===== src/rtl/seq_det_scheduler_pkg.sv =====
// Shared types for the sequence-detector scheduler.
package seq_det_scheduler_pkg;

    typedef enum logic [2:0] {
        ST_IDLE,
        ST_CLEAR,
        ST_SHIFT,
        ST_DRAIN,
        ST_RESP
    } state_t;

    function automatic int unsigned next_idx(
        input int unsigned i,
        input int unsigned n
    );
        return (i + 1 == n) ? 0 : i + 1;
    endfunction

endpackage


===== src/rtl/seq_det_rr_arbiter.sv =====
// Combinational round-robin pick: first request at/after ptr, wrapping.
module seq_det_rr_arbiter #(
    parameter  int N   = 4,
    localparam int IDW = $clog2(N)
) (
    input  logic [N-1:0]   req,
    input  logic [IDW-1:0] ptr,
    output logic [N-1:0]   gnt,
    output logic [IDW-1:0] gnt_idx,
    output logic           any
);

    int unsigned    idx;
    logic [IDW-1:0] idx_b;

    always_comb begin
        gnt     = '0;
        gnt_idx = '0;
        any     = 1'b0;
        idx     = 0;
        idx_b   = '0;
        for (int i = 0; i < N; i++) begin
            idx   = (int'(ptr) + i) % N;
            idx_b = IDW'(idx);
            if (!any && req[idx_b]) begin
                any        = 1'b1;
                gnt[idx_b] = 1'b1;
                gnt_idx    = idx_b;
            end
        end
    end

endmodule


===== src/rtl/seq_det_scheduler.sv =====
// Shares one serial sequence detector between N word requesters,
// round-robin, returning the per-frame match count.
module seq_det_scheduler
    import seq_det_scheduler_pkg::*;
#(
    parameter  int N       = 4,
    parameter  int W       = 8,
    parameter  int DET_LAT = 1,
    localparam int IDW     = $clog2(N),
    localparam int CW      = $clog2(W + 1)
) (
    input  logic           clk,
    input  logic           rst_n,
    input  logic [N-1:0]   req_valid,
    input  logic [N*W-1:0] req_data,
    output logic [N-1:0]   req_ready,
    output logic           det_clr,
    output logic           det_data_in,
    input  logic           det_sequence_detected,
    output logic           resp_valid,
    input  logic           resp_ready,
    output logic [IDW-1:0] resp_id,
    output logic [CW-1:0]  resp_count,
    output logic           busy
);

    localparam int BW  = $clog2(W);
    localparam int DLW = (DET_LAT > 1) ? $clog2(DET_LAT) : 1;

    state_t         state_q, state_d;
    logic [IDW-1:0] ptr_q, id_q, gnt_idx;
    logic [N-1:0]   gnt;
    logic           any;
    logic [W-1:0]   word_q;
    logic [BW-1:0]  bit_q;
    logic [DLW-1:0] drn_q;
    logic [CW-1:0]  cnt_q;
    logic           det_clr_q;
    logic           sample;

    seq_det_rr_arbiter #(.N(N)) u_arb (
        .req     (req_valid),
        .ptr     (ptr_q),
        .gnt     (gnt),
        .gnt_idx (gnt_idx),
        .any     (any)
    );

    always_comb begin
        state_d     = state_q;
        req_ready   = '0;
        det_data_in = 1'b0;
        resp_valid  = 1'b0;
        unique case (state_q)
            ST_IDLE: begin
                if (any) begin
                    req_ready = gnt;
                    state_d   = ST_CLEAR;
                end
            end
            ST_CLEAR: state_d = ST_SHIFT;
            ST_SHIFT: begin
                det_data_in = word_q[W-1];
                if (bit_q == BW'(W - 1)) state_d = ST_DRAIN;
            end
            ST_DRAIN: begin
                if (drn_q == DLW'(DET_LAT - 1)) state_d = ST_RESP;
            end
            ST_RESP: begin
                resp_valid = 1'b1;
                if (resp_ready) state_d = ST_IDLE;
            end
            default: state_d = ST_IDLE;
        endcase
    end

    // Flag for bit k arrives DET_LAT cycles later, so the window is shifted.
    assign sample = (state_q == ST_SHIFT && int'(bit_q) >= DET_LAT)
                 || (state_q == ST_DRAIN);

    always_ff @(posedge clk or negedge rst_n) begin
        if (!rst_n) begin
            state_q   <= ST_IDLE;
            ptr_q     <= '0;
            id_q      <= '0;
            word_q    <= '0;
            bit_q     <= '0;
            drn_q     <= '0;
            cnt_q     <= '0;
            det_clr_q <= 1'b1;
        end else begin
            state_q   <= state_d;
            det_clr_q <= (state_d == ST_CLEAR);
            unique case (state_q)
                ST_IDLE: begin
                    if (any) begin
                        word_q <= req_data[int'(gnt_idx) * W +: W];
                        id_q   <= gnt_idx;
                        ptr_q  <= IDW'(next_idx(32'(gnt_idx), N));
                    end
                end
                ST_CLEAR: begin
                    cnt_q <= '0;
                    bit_q <= '0;
                    drn_q <= '0;
                end
                ST_SHIFT: begin
                    word_q <= word_q << 1;
                    bit_q  <= bit_q + BW'(1);
                end
                ST_DRAIN: drn_q <= drn_q + DLW'(1);
                default: ;
            endcase
            if (sample && det_sequence_detected && cnt_q != CW'(W))
                cnt_q <= cnt_q + CW'(1);
        end
    end

    assign det_clr    = det_clr_q;
    assign resp_id    = id_q;
    assign resp_count = cnt_q;
    assign busy       = (state_q != ST_IDLE);

endmodule


===== config.mk =====
export PLATFORM = ihp-sg13g2
export DESIGN_NAME = seq_det_scheduler
export DESIGN_NICKNAME = d
export VERILOG_FILES = /design/src/rtl/seq_det_scheduler_pkg.sv /design/src/rtl/seq_det_rr_arbiter.sv /design/src/rtl/seq_det_scheduler.sv
export SDC_FILE = /design/constraint.sdc
export NUM_CORES = 1
export LEC_CHECK = 0
export CORE_MARGIN = 24
export CORE_UTILIZATION = 60
export DETAILED_ROUTE_END_ITERATION = 8
export DONT_BUFFER_PORTS = 1
export MAX_ROUTING_LAYER = Metal4
export PLACE_DENSITY = 0.82
export SLEW_MARGIN = 15
export SYNTH_ARGS = -nofsm -noshare
export SYNTH_HDL_FRONTEND = slang
export SYNTH_SLANG_ARGS = --single-unit

===== constraint.sdc =====
create_clock -name clk -period 1.2 [get_ports clk]
set_input_delay 0.24 -clock clk [delete_from_list [all_inputs] [get_ports clk]]
set_output_delay 0.24 -clock clk [all_outputs]
set_load 0.02 [all_outputs]

==> results of run 1 <==
[power by group]
group          switching, uW  internal [uW]  total, uW
Sequential               233           1580       1810
Clock                    155           83.3        238
Combinational            776            795       1570
[per-layer routing]
layer	GRT usage (%)	wire (um)	vias up	share of wire, %
Metal5	-	0	-	0
Metal4	0.2594	231	0	4.0
Metal3	8.753	2399	51	42
Metal2	16.23	3105	595	54
Metal1	-	-	663	-
[area by class of cell]
cell class	instances	area share (%)
Inverter	10	1.785
Timing Repair Buffer	25	11.18
Multi-Input combinational cell	131	46.82
Clock buffer	5	1.487
Sequential cell	24	38.73
[per-stage QoR]
step	TNS, ns	setup slack (ns)	hold WS [ns]	cells	instance area, sq um
final	-1.095	-0.1681	0.1167	195	3050
after global routing	-2.154	-0.2662	0.09543	195	3050
after CTS	-0.8461	-0.1454	0.1120	189	2879
after detailed placement	-0.06520	-0.02087	0.3102	178	2725
after global placement	0	0.04225	0.2984	178	2725
after floorplan	0	0.001666	0.2810	171	2709
[flip-flops by register name (all words and copies together) (netlist names)]
name	count
det_clr	1
resp_id	2
ptr_q	2
word_q	8
bit_q	3
drn_q	1
resp_count	4
state_q	3
[synth_stat cells (3+ instances only)]
cell type / n
nand2_1: 26
and2_1: 3
nor4_1: 3
a21oi_1: 12
nand3_1: 11
dfrbpq_1: 24
a22oi_1: 11
inv_1: 10
mux2_1: 15
nand2b_1: 9
nor2_1: 8
o21ai_1: 11
[path summary, 6_finish.rpt]
kind                       slack (ns)  depth (start not counted)                         to
max reg2reg                     -0.15                         11      word_q[0]$_DFFE_PN0P_
max in group asynchronous        1.04                          0      word_q[1]$_DFFE_PN0P_
min                              0.12                          1       state_q[2]$_DFF_PN0_
max                             -0.17                          6               req_ready[1]
min in group asynchronous        0.13                          0  resp_count[1]$_DFFE_PN0P_
min reg2reg                      0.33                          1       bit_q[2]$_DFFE_PN0P_
[logic make-up (layout without fill, tap and decap cells)]
family | count (synthesis) | in the layout | synth area share, %
flops | 24 | 24 | 43.47
buf+inv | 16 | 40 | 5.702
mux | 16 | 16 | 10.80
compound gates | 38 | 38 | 14.14
simple gates | 75 | 75 | 24.82
xor+xnor | 2 | 2 | 1.073
[repair_timing]
| item | CTS | global route |
|---|---|---|
| setup endpoints to repair | 8 | 14 |
| gates resized for setup | 15 | 17 |
| pin swaps | 6 | 6 |
| cloned | 0 | 0 |
| setup buffers | 6 | 8 |
==> impl_metrics.sql, run 1 <==
INSERT INTO impl_metrics (metric_group, metric, value, unit) VALUES
('timing', 'layout_min_cycle_time', '1.368', 'ns'),
('power', 'cellPowerDensity', '1187', 'mW/mm^2'),
('synth', 'synth.yosys.seq_area_share', '43.47', '%'),
('setup_path', 'cp.buffers_inverters', '1', ''),
('drt', 'drt_pass1_iterations', '4', ''),
('synth', 'ys.flop_type', 'dfrbpq_1', ''),
('layout', 'area.sequential', '0.001181', 'sq mm'),
('layout', 'synthToLayoutAreaGrowth', '12.74', '%'),
('timing', 'drv_fanout', '0', ''),
('layout', 'drive_above_1_share', '21.54', '%'),
('clock_network', 'clock_latency', '0.20', 'ns'),
('drt', 'via_count', '1309', ''),
('timing', 'unrepaired_setup_endpoints_after_global_routing', 'true', ''),
('synth', 'ys_seq_elements', '24', ''),
('timing', 'worst_clock_skew', '0.001439', 'ns'),
('setup_path', 'end_kind', 'primary output', ''),
('timing', 'finalMaxSlewViolations', '0', ''),
('synth', 'post_synth_main_area_contributors', 'dfrbpq_1, mux2_1, nand2_1', ''),
('floorplan', 'dieHeight', '115.1', 'um'),
('drt', 'drt-total-wl', '5.736', 'mm'),
('timing', 'setup_viol', '10', ''),
('layout', 'mostFrequentLayoutCell', 'dfrbpq_1', ''),
('synth', 'synth.distinct_cells', '33', ''),
('worst_hold_path', 'min_path_type', 'in -> reg', ''),
('setup_path', 'crit-reg2reg-launch', 'ptr_q[1]$_DFFE_PN0P_', ''),
('layout', 'postLayoutCoreUtil', '71.14', '%'),
('global_route', 'sum_of_overflow_across_all_layers_after_global_routing', '0', ''),
('layout', 'number_of_filler_cells_placed_in_the_layout', '196', ''),
('synth', 'ys_warn_count', '1', ''),
('timing', 'fin_crit_sh', '114.0', '%'),
('clock_network', 'clk_pin_slew_worst_paths', '0.06', 'ns'),
('setup_path', 'crit_chain', 'and2_2 -> a21oi_2 -> a221oi_1 -> buf_2 -> and2_2 -> nor2b_2', ''),
('status', 'violations_in_the_final_reports', 'setup timing', ''),
('clock_network', 'holdBufCountCts', '0', ''),
('global_route', 'antenna_found_initial', '0', ''),
('drt', 'post_drt_via_cell_ratio', '6.713', ''),
('synth', 'syn_area', '0.002705', 'sq mm'),
('setup_path', 'critical_path.max_stage_delay', '0.23', 'ns'),
('setup_path', 'startpoint_types', 'flop', ''),
('floorplan', 'floorplan.core_area', '0.004287', 'sq mm'),
('power', 'leak', '0.09801', 'uW'),
('clock_network', 'clock-sinks', '24', ''),
('global_route', 'grt_pass1_wl', '8.431', 'mm'),
('clock_network', 'clock-root-buffer', 'buf_2', ''),
('setup_path', 'worstPathMaxFanout', '5', ''),
('setup_path', 'cp_common_cell', 'and2_2', ''),
('global_route', 'grt_max_degree', '25', ''),
('status', 'outcome', 'finished with violations', ''),
('drt', 'number_of_remaining_drc_errors', '0', ''),
('layout', 'final_cell_mix', 'dfrbpq_1, nand2_1, mux2_1, buf_1', ''),
('setup_path', 'timing.critical_path.slowest_stage_cell', 'dfrbpq_2', ''),
('timing', 'tightestPinTransition', '0.3245', 'ns'),
('place', 'number_of_buffers_inserted_by_port_buffering', '0', ''),
('drt', 'post_drt_wl_per_cell', '29.42', 'um'),
('global_route', 'grt_usage', '8.446', '%'),
('synth', 'share_of_the_synthesized_area_in_the_top_cell_type', '43.47', '%'),
('setup_path', 'required_worst_endpoint', '0.96', 'ns'),
('clock_network', 'total_clock_buffers_created_by_cts', '5', ''),
('synth', 'syn_avg_cell_area', '15.82', 'sq um'),
('clock_network', 'htreeDepth', '2', ''),
('timing', 'max_freq', '731.0', 'MHz'),
('clock_network', 'tritoncts', 'done', ''),
('layout', 'finalNetCount', '237', ''),
('floorplan', 'number_of_well_taps', '0', ''),
('place', 'globalplace.congestion', '0.7181', ''),
('floorplan', 'initial_utilization', '63.10', '%'),
('timing', 'finalWorstSetupSlack', '-0.1681', 'ns'),
('layout', 'antenna-diode-count', '0', ''),
('drt', 'ant_nets', '0', ''),
('synth', 'cells_after_synthesis', '171', ''),
('floorplan', 'die_x', '115.1', 'um');
Note: power is estimated with default switching activity, not from simulation.
==> run 2: changes to the inputs <==
--- a/config.mk
+++ b/config.mk
@@ -6,11 +6,11 @@
 export NUM_CORES = 1
 export LEC_CHECK = 0
 export CORE_MARGIN = 24
-export CORE_UTILIZATION = 60
+export CORE_UTILIZATION = 62
 export DETAILED_ROUTE_END_ITERATION = 8
 export DONT_BUFFER_PORTS = 1
 export MAX_ROUTING_LAYER = Metal4
-export PLACE_DENSITY = 0.82
+export PLACE_DENSITY = 0.85
 export SLEW_MARGIN = 15
 export SYNTH_ARGS = -nofsm -noshare
 export SYNTH_HDL_FRONTEND = slang
==> run 2 against run 1 <==
  * The flow still finishes with violations (setup timing)
  * Via count shrank 3.0%
  * Combinational power shrank 13%
  * Die area shrank 1.9%
  * Clock power is essentially flat
  * Power shrank 5.9%
  * Design area shrank 6.1%
  * Count of clock-buffer cells in the layout is the same
  * First-iteration DRC count shrank 30%
  * Sequential power is essentially flat
  * Cell count shrank 3.6%
  * Critical path depth is the same
  * Highest routed layer unchanged
==> impl_metrics.sql, run 2 (synthesis results as in run 1) <==
INSERT INTO impl_metrics (metric_group, metric, value, unit) VALUES
('floorplan', 'number_of_well_taps', '0', ''),
('timing', 'fin_tns_setup', '-0.4724', 'ns'),
('floorplan', 'fp.dieArea', '0.01301', 'sq mm'),
('setup_path', 'worstPathMaxFanout', '6', ''),
('layout', 'synthToLayoutAreaGrowth', '5.902', '%'),
('setup_path', 'startpoint_types', 'flop', ''),
('setup_path', 'critical_path.max_stage_delay', '0.22', 'ns'),
('timing', 'hold_viol', '0', ''),
('timing', 'worst_clock_skew', '0.004036', 'ns'),
('global_route', 'antenna_found_initial', '0', ''),
('power', 'switching_share', '32.54', '%'),
('timing', 'minimum_hold_slack', '0.1323', 'ns'),
('flow_run', 'cap_violations', '0', ''),
('power', 'cellPowerDensity', '1189', 'mW/mm^2'),
('power', 'power.share.sequential', '53.0', '%'),
('global_route', 'grt_max_degree', '25', ''),
('global_route', 'grt_pass1_wl', '8.791', 'mm'),
('power', 'internal_pwr_total', '2298', 'uW'),
('setup_path', 'timing.critical_path.arrival', '1.10', 'ns'),
('status', 'violations_in_the_final_reports', 'setup timing', ''),
('clock_network', 'clk_pin_slew_worst_paths', '0.06', 'ns'),
('clock_network', 'holdBufCountCts', '0', ''),
('place', 'number_of_buffers_inserted_by_port_buffering', '0', ''),
('setup_path', 'crit_chain', 'and2_2 -> a21oi_2 -> a221oi_1 -> buf_2 -> and2_1 -> nor2b_2', ''),
('drt', 'number_of_remaining_drc_errors', '0', ''),
('drt', 'dr.first_iter.drc_count', '92', ''),
('clock_network', 'clock-root-buffer', 'buf_2', ''),
('clock_network', 'htreeDepth', '2', ''),
('setup_path', 'required_worst_endpoint', '0.96', 'ns'),
('clock_network', 'clock_tree.buffer_depth', '2', ''),
('drt', 'post_drt_wl_per_cell', '29.72', 'um'),
('setup_path', 'worst-r2r-setup-slack', '-0.04', 'ns'),
('floorplan', 'placement_rows', '16', ''),
('power', 'comb_power_share', '40.1', '%'),
('timing', 'max_freq', '745.6', 'MHz'),
('setup_path', 'r2r.worst_path.cells', '9', ''),
('global_route', 'grt_usage', '8.727', '%'),
('place', 'globalplace.congestion', '0.7183', ''),
('clock_network', 'tritoncts', 'done', ''),
('global_route', 'grt_pass1_vias', '1313', ''),
('worst_hold_path', 'min_path_type', 'in -> reg', ''),
('clock_network', 'clock-sinks', '24', ''),
('setup_path', 'r2r_end', 'word_q[5]$_DFFE_PN0P_', ''),
('status', 'outcome', 'finished with violations', ''),
('timing', 'finalWorstSetupSlack', '-0.1411', 'ns'),
('layout', 'finalNetCount', '230', ''),
('timing', 'unrepaired_setup_endpoints_after_global_routing', 'true', ''),
('timing', 'timing.slew.headroom', '87.89', '%'),
('floorplan', 'design.portCount', '54', ''),
('floorplan', 'initial_utilization', '68.02', '%'),
('clock_network', 'clock_latency', '0.20', 'ns'),
('place', 'post-place-ws', '-0.01251', 'ns'),
('power', 'share_clk_of_total_power', '6.9', '%'),
('clock_network', 'total_clock_buffers_created_by_cts', '5', ''),
('layout', 'number_of_filler_cells_placed_in_the_layout', '179', ''),
('layout', 'largest_register', 'word_q', ''),
('setup_path', 'timing.critical_path.slowest_stage_cell', 'dfrbpq_2', ''),
('place', 'detailedPlacementHpwl', '4.344', 'mm'),
('setup_path', 'crit-reg2reg-launch', 'ptr_q[1]$_DFFE_PN0P_', ''),
('layout', 'final_cell_mix', 'nand2_1, dfrbpq_1, mux2_1', ''),
('timing', 'drv_fanout', '0', ''),
('timing', 'layout_min_cycle_time', '1.341', 'ns'),
('floorplan', 'die_x', '114.1', 'um'),
('layout', 'drive_above_1_share', '15.43', '%'),
('setup_path', 'crit_type', 'reg -> out', ''),
('timing', 'tightestPinTransition', '0.3037', 'ns'),
('setup_path', 'end_kind', 'primary output', ''),
('drt', 'via_count', '1270', ''),
('layout', 'mostFrequentLayoutCell', 'nand2_1', ''),
('drt', 'post_drt_via_cell_ratio', '6.755', ''),
('drt', 'drt_pass1_iterations', '4', ''),
('power', 'power.switching', '1108', 'uW'),
('timing', 'fin_crit_sh', '111.8', '%'),
('layout', 'antenna-diode-count', '0', ''),
('floorplan', 'dieHeight', '114.1', 'um'),
('worst_hold_path', 'min_from', 'resp_ready', ''),
('timing', 'finalMaxSlewViolations', '0', ''),
('floorplan', 'floorplan.core_area', '0.003977', 'sq mm'),
('timing', 'setup_viol', '8', ''),
('layout', 'largest_register_ffs', '8', ''),
('worst_hold_path', 'min_delay_worst_endpoint', 'state_q[2]$_DFF_PN0_', ''),
('worst_hold_path', 'worst_hold_path.num_cells', '1', ''),
('power', 'leak', '0.08675', 'uW'),
('global_route', 'sum_of_overflow_across_all_layers_after_global_routing', '0', ''),
('power', 'vdd_ir_drop_max', '8111', 'uV'),
('drt', 'ant_nets', '0', ''),
('drt', 'drt-total-wl', '5.587', 'mm');
-- run 2: cell count changes in the layout (fill, tap and decap cells not counted), moves of 2 or more --
cell,change
buf_1,-4
a21oi_1,+2
nand2_2,-5
buf_16,-2
nand2_1,+5
a21oi_2,-2
-- run 2: layout make-up --
type | instances | area (sq um) | area share [%]
clock buffer | 5 | 45.36 | 1.583
multi-input combinational | 131 | 1393 | 48.64
inverter | 10 | 54.43 | 1.900
sequential | 24 | 1179 | 41.17
timing repair buffer | 18 | 192.3 | 6.713
-- run 2: repair_timing --
action	in CTS	in global routing
resized for setup	7	5
pin swaps	4	0
gates cloned	0	0
setup buffers	8	0
endpoints found under the setup margin	7	15
-- run 2: power by group through the flow --
stage | Sequential [uW] | Clock [uW] | Combinational, uW
after global routing | 1840 | 269 | 1520
after global placement | 1810 | 0 | 1180
after detailed placement | 1830 | 0 | 1230
after CTS | 1810 | 243 | 1310
after floorplan | 1760 | 0 | 1050
final | 1810 | 235 | 1370
-- run 2: worst max-delay path by stage --
| stage | startpoint | endpoint | slack (ns) | cells after the start |
|---|---|---|---|---|
| floorplan | ptr_q[1]$_DFFE_PN0P_ | req_ready[1] | 0.002 | 7 |
| global placement | ptr_q[1]$_DFFE_PN0P_ | req_ready[1] | 0.03 | 6 |
| detailed placement | ptr_q[1]$_DFFE_PN0P_ | word_q[5]$_DFFE_PN0P_ | -0.01 | 8 |
| CTS | ptr_q[1]$_DFFE_PN0P_ | req_ready[1] | -0.10 | 6 |
| global route | ptr_q[1]$_DFFE_PN0P_ | req_ready[1] | -0.24 | 6 |
| finish | ptr_q[1]$_DFFE_PN0P_ | req_ready[1] | -0.14 | 6 |
-- run 2: routing by layer --
metal	track usage [%]	vias to the layer above	wire length, um
Metal5	-	-	0
Metal3	9.810	53	2557
Metal2	15.89	565	2765
Metal1	-	652	-
Metal4	0.1485	0	264
-- run 2: critical path, delay by kind of cell (launching register included) --
family / cells / cell delay (ns)
flops: 1 / 0.22
simple gates: 3 / 0.40
compound gates: 2 / 0.17
buf+inv: 1 / 0.12
-- run 2: metrics by stage --
step / util (%) / instance area, sq um / instances / total power [uW]
finish: 72.03 / 2865 / 188 / 3406
global route: 72.03 / 2865 / 188 / 3636
CTS: 71.44 / 2841 / 188 / 3363
detailed placement: 68.11 / 2709 / 175 / 3053
global placement: 68.11 / 2709 / 175 / 2990
floorplan: - / 2709 / 171 / 2814
==> run 3: changes to the inputs <==
--- a/config.mk
+++ b/config.mk
@@ -5,8 +5,9 @@
 export SDC_FILE = /design/constraint.sdc
 export NUM_CORES = 1
 export LEC_CHECK = 0
+export ABC_AREA = 1
 export CORE_MARGIN = 24
-export CORE_UTILIZATION = 62
+export CORE_UTILIZATION = 63
 export DETAILED_ROUTE_END_ITERATION = 8
 export DONT_BUFFER_PORTS = 1
 export MAX_ROUTING_LAYER = Metal4
==> run 3 against run 2 <==
  * The run still ends with setup timing unresolved
  * Register-to-register slack got worse by 0.28 ns
  * Global-route usage increased by 0.53 points
  * Hold slack gained 0.0092 ns
  * Utilization up 10 points
  * Sequential share of layout area is 9.1 points lower
  * Non-clock buffer count grew 32
  * Critical path depth rose by 6
  * Clock skew is 0.0014 ns higher
  * Die area is 7.2% higher
  * Critical path type unchanged
  * Critical endpoint unchanged
  * Highest routed layer unchanged
==> impl_metrics.sql, run 3 <==
INSERT INTO impl_metrics (metric_group, metric, value, unit) VALUES
('layout', 'drive_above_1_share', '23.83', '%'),
('synth', 'most_frequently_used_cell_type_in_the_post_synthesis_netlist', 'nand2_1', ''),
('timing', 'worst_clock_skew', '0.005436', 'ns'),
('clock_network', 'clk_pin_slew_worst_paths', '0.05', 'ns'),
('layout', 'finalNetCount', '337', ''),
('layout', 'largest_register_ffs', '8', ''),
('timing', 'finalWorstSetupSlack', '-0.3499', 'ns'),
('clock_network', 'holdBufCountCts', '0', ''),
('clock_network', 'clock-root-buffer', 'buf_4', ''),
('drt', 'drt_pass1_iterations', '4', ''),
('setup_path', 'required_worst_endpoint', '0.96', 'ns'),
('timing', 'max_freq', '645.2', 'MHz'),
('layout', 'mostFrequentLayoutCell', 'nand3_1', ''),
('drt', 'drt-total-wl', '6.632', 'mm'),
('setup_path', 'crit_type', 'reg -> out', ''),
('layout', 'number_of_filler_cells_placed_in_the_layout', '188', ''),
('floorplan', 'number_of_well_taps', '0', ''),
('global_route', 'grt_pass1_wl', '10.56', 'mm'),
('layout', 'largest_register', 'word_q', ''),
('synth', 'synth_top_cells_by_count', 'nand2_1, nand3_1, inv_1', ''),
('clock_network', 'clock_tree.buffer_depth', '2', ''),
('setup_path', 'worst-r2r-setup-slack', '-0.32', 'ns'),
('clock_network', 'clock-sinks', '24', ''),
('drt', 'post_drt_wl_per_cell', '22.26', 'um'),
('synth', 'ys_warn_count', '1', ''),
('floorplan', 'fp.dieArea', '0.01394', 'sq mm'),
('timing', 'hold_viol', '0', ''),
('layout', 'synthToLayoutAreaGrowth', '18.77', '%'),
('clock_network', 'total_clock_buffers_created_by_cts', '5', ''),
('floorplan', 'placement_rows', '17', ''),
('floorplan', 'initial_utilization', '69.17', '%'),
('timing', 'layout_min_cycle_time', '1.550', 'ns'),
('global_route', 'grt_pass1_vias', '1699', ''),
('layout', 'final_cell_mix', 'nand3_1, buf_1, inv_1, nand2_1, dfrbpq_1', ''),
('clock_network', 'tritoncts', 'done', ''),
('layout', 'final_cell_area', '0.003674', 'sq mm'),
('synth', 'post_synth_main_area_contributors', 'dfrbpq_1, nand3_1, nand2_1', ''),
('global_route', 'grt_usage', '9.260', '%'),
('global_route', 'antenna_found_initial', '0', ''),
('setup_path', 'timing.critical_path.arrival', '1.31', 'ns'),
('layout', 'multi_input_comb_area', '0.001660', 'sq mm'),
('synth', 'netlist.top_cell.by_area', 'dfrbpq_1', ''),
('layout', 'antenna-diode-count', '0', ''),
('global_route', 'sum_of_overflow_across_all_layers_after_global_routing', '0', ''),
('setup_path', 'cp_common_cell', 'nand2_2', ''),
('place', 'placed_cell_area', '0.003328', 'sq mm'),
('timing', 'finalMaxSlewViolations', '0', ''),
('drt', 'number_of_remaining_drc_errors', '0', ''),
('floorplan', 'floorplan.core_area', '0.004473', 'sq mm'),
('setup_path', 'end_kind', 'primary output', ''),
('setup_path', 'startpoint_types', 'flop', ''),
('floorplan', 'die_x', '118.1', 'um'),
('setup_path', 'timing.critical_path.slowest_stage_cell', 'dfrbpq_2', ''),
('timing', 'timing.slew.headroom', '84.00', '%'),
('synth', 'ys_seq_elements', '24', ''),
('timing', 'setup_viol', '16', ''),
('place', 'number_of_buffers_inserted_by_port_buffering', '0', ''),
('synth', 'syn_area', '0.003094', 'sq mm'),
('status', 'outcome', 'finished with violations', ''),
('synth', 'syn_avg_cell_area', '12.52', 'sq um'),
('clock_network', 'htreeDepth', '2', ''),
('synth', 'synth.distinct_cells', '27', ''),
('clock_network', 'clock_latency', '0.19', 'ns'),
('drt', 'via_count', '1650', ''),
('timing', 'drv_fanout', '0', ''),
('setup_path', 'crit_chain', 'buf_2 -> nand2_1 -> nand2_2 -> nand2_2 -> nor2_2 -> nand2_2 -> nand3_1 -> nand2_2 -> buf_8 -> nor2_2 -> nand2_2 -> inv_4', ''),
('timing', 'fin_crit_sh', '129.2', '%'),
('global_route', 'grt_max_degree', '25', ''),
('place', 'globalplace.congestion', '0.6325', ''),
('place', 'detailedPlacementHpwl', '5.159', 'mm'),
('setup_path', 'critical_path.max_stage_delay', '0.24', 'ns'),
('timing', 'unrepaired_setup_endpoints_after_global_routing', 'true', ''),
('status', 'violations_in_the_final_reports', 'setup timing', ''),
('worst_hold_path', 'min_path_type', 'in -> async', ''),
('setup_path', 'worstPathMaxFanout', '7', ''),
('timing', 'tightestPinTransition', '0.4011', 'ns'),
('floorplan', 'design.portCount', '54', ''),
('drt', 'ant_nets', '0', ''),
('synth', 'cells_after_synthesis', '247', ''),
('synth', 'share_of_the_synthesized_area_in_the_top_cell_type', '38.01', '%'),
('synth', 'ys.flop_type', 'dfrbpq_1', ''),
('drt', 'post_drt_via_cell_ratio', '5.537', ''),
('layout', 'area.sequential', '0.001179', 'sq mm'),
('drt', 'dr.first_iter.drc_count', '80', ''),
('synth', 'syn_nets', '287', ''),
('flow_run', 'cap_violations', '0', ''),
('synth', 'synth.yosys.seq_area_share', '38.01', '%'),
('floorplan', 'dieHeight', '118.1', 'um');
[run 3: final cells by class]
type	count	area share, %
flip-flops and latches	24	32.10
inverters	41	7.111
multi-input cells	175	45.19
clock buffers	8	2.568
repair buffers	50	13.04
[run 3: cells by family (layout without fill, tap and decap cells)]
| family | count (synthesis) | count (layout) | share of synthesized area (%) |
|---|---|---|---|
| AND/OR/NAND/NOR | 150 | 150 | 41.76 |
| buffers and inverters | 48 | 99 | 11.50 |
| flip-flops | 24 | 24 | 38.01 |
| AO/OA/AOI/OAI | 23 | 23 | 7.792 |
| XOR/XNOR | 2 | 2 | 0.9385 |
[run 3: worst paths after layout]
path,end,cells after the start,from
max,req_ready[1],12,ptr_q[0]$_DFFE_PN0P_
max reg2reg,word_q[6]$_DFFE_PN0P_,14,ptr_q[0]$_DFFE_PN0P_
min,resp_count[2]$_DFFE_PN0P_,0,rst_n
min reg2reg,bit_q[0]$_DFFE_PN0P_,1,bit_q[0]$_DFFE_PN0P_
min in group clk,state_q[2]$_DFF_PN0_,2,resp_ready
max in group asynchronous,bit_q[0]$_DFFE_PN0P_,0,rst_n
[run 3: stage by stage]
step	std cells	TNS [ns]	hold WS (ns)	setup slack [ns]	utilization [%]
2_1_floorplan	247	-0.5787	0.2725	-0.1426	-
3_3_place_gp	275	-1.217	0.2879	-0.1264	74.40
5_1_grt	298	-5.720	0.1352	-0.4456	82.15
3_5_place_dp	275	-1.884	0.3067	-0.1598	74.40
4_1_cts	297	-3.302	0.1456	-0.3125	81.01
6_report	298	-4.052	0.1415	-0.3499	82.15
[run 3: worst max-delay path: cells and delay by family (launching register included)]
kind / cells / cell delay, ns
simple gates: 9 / 0.63
flops: 1 / 0.24
buf+inv: 3 / 0.25
[run 3: metal layers]
layer / track usage (%) / vias up / wire length, um
Metal1: - / 909 / -
Metal2: 17.69 / 698 / 3847
Metal3: 9.792 / 43 / 2620
Metal4: 0.1343 / 0 / 163
Metal5: - / - / 0
[run 3: timing repair]
action / in CTS / in global routing
endpoints found under the setup margin: 16 / 19
setup buffers: 27 / 4
pin swaps: 14 / 7
resized for setup: 24 / 11
Power of run 3 is left out: the tool's default activity adds up to more than one toggle a clock period on the data nets, which glitch-free logic cannot reach.
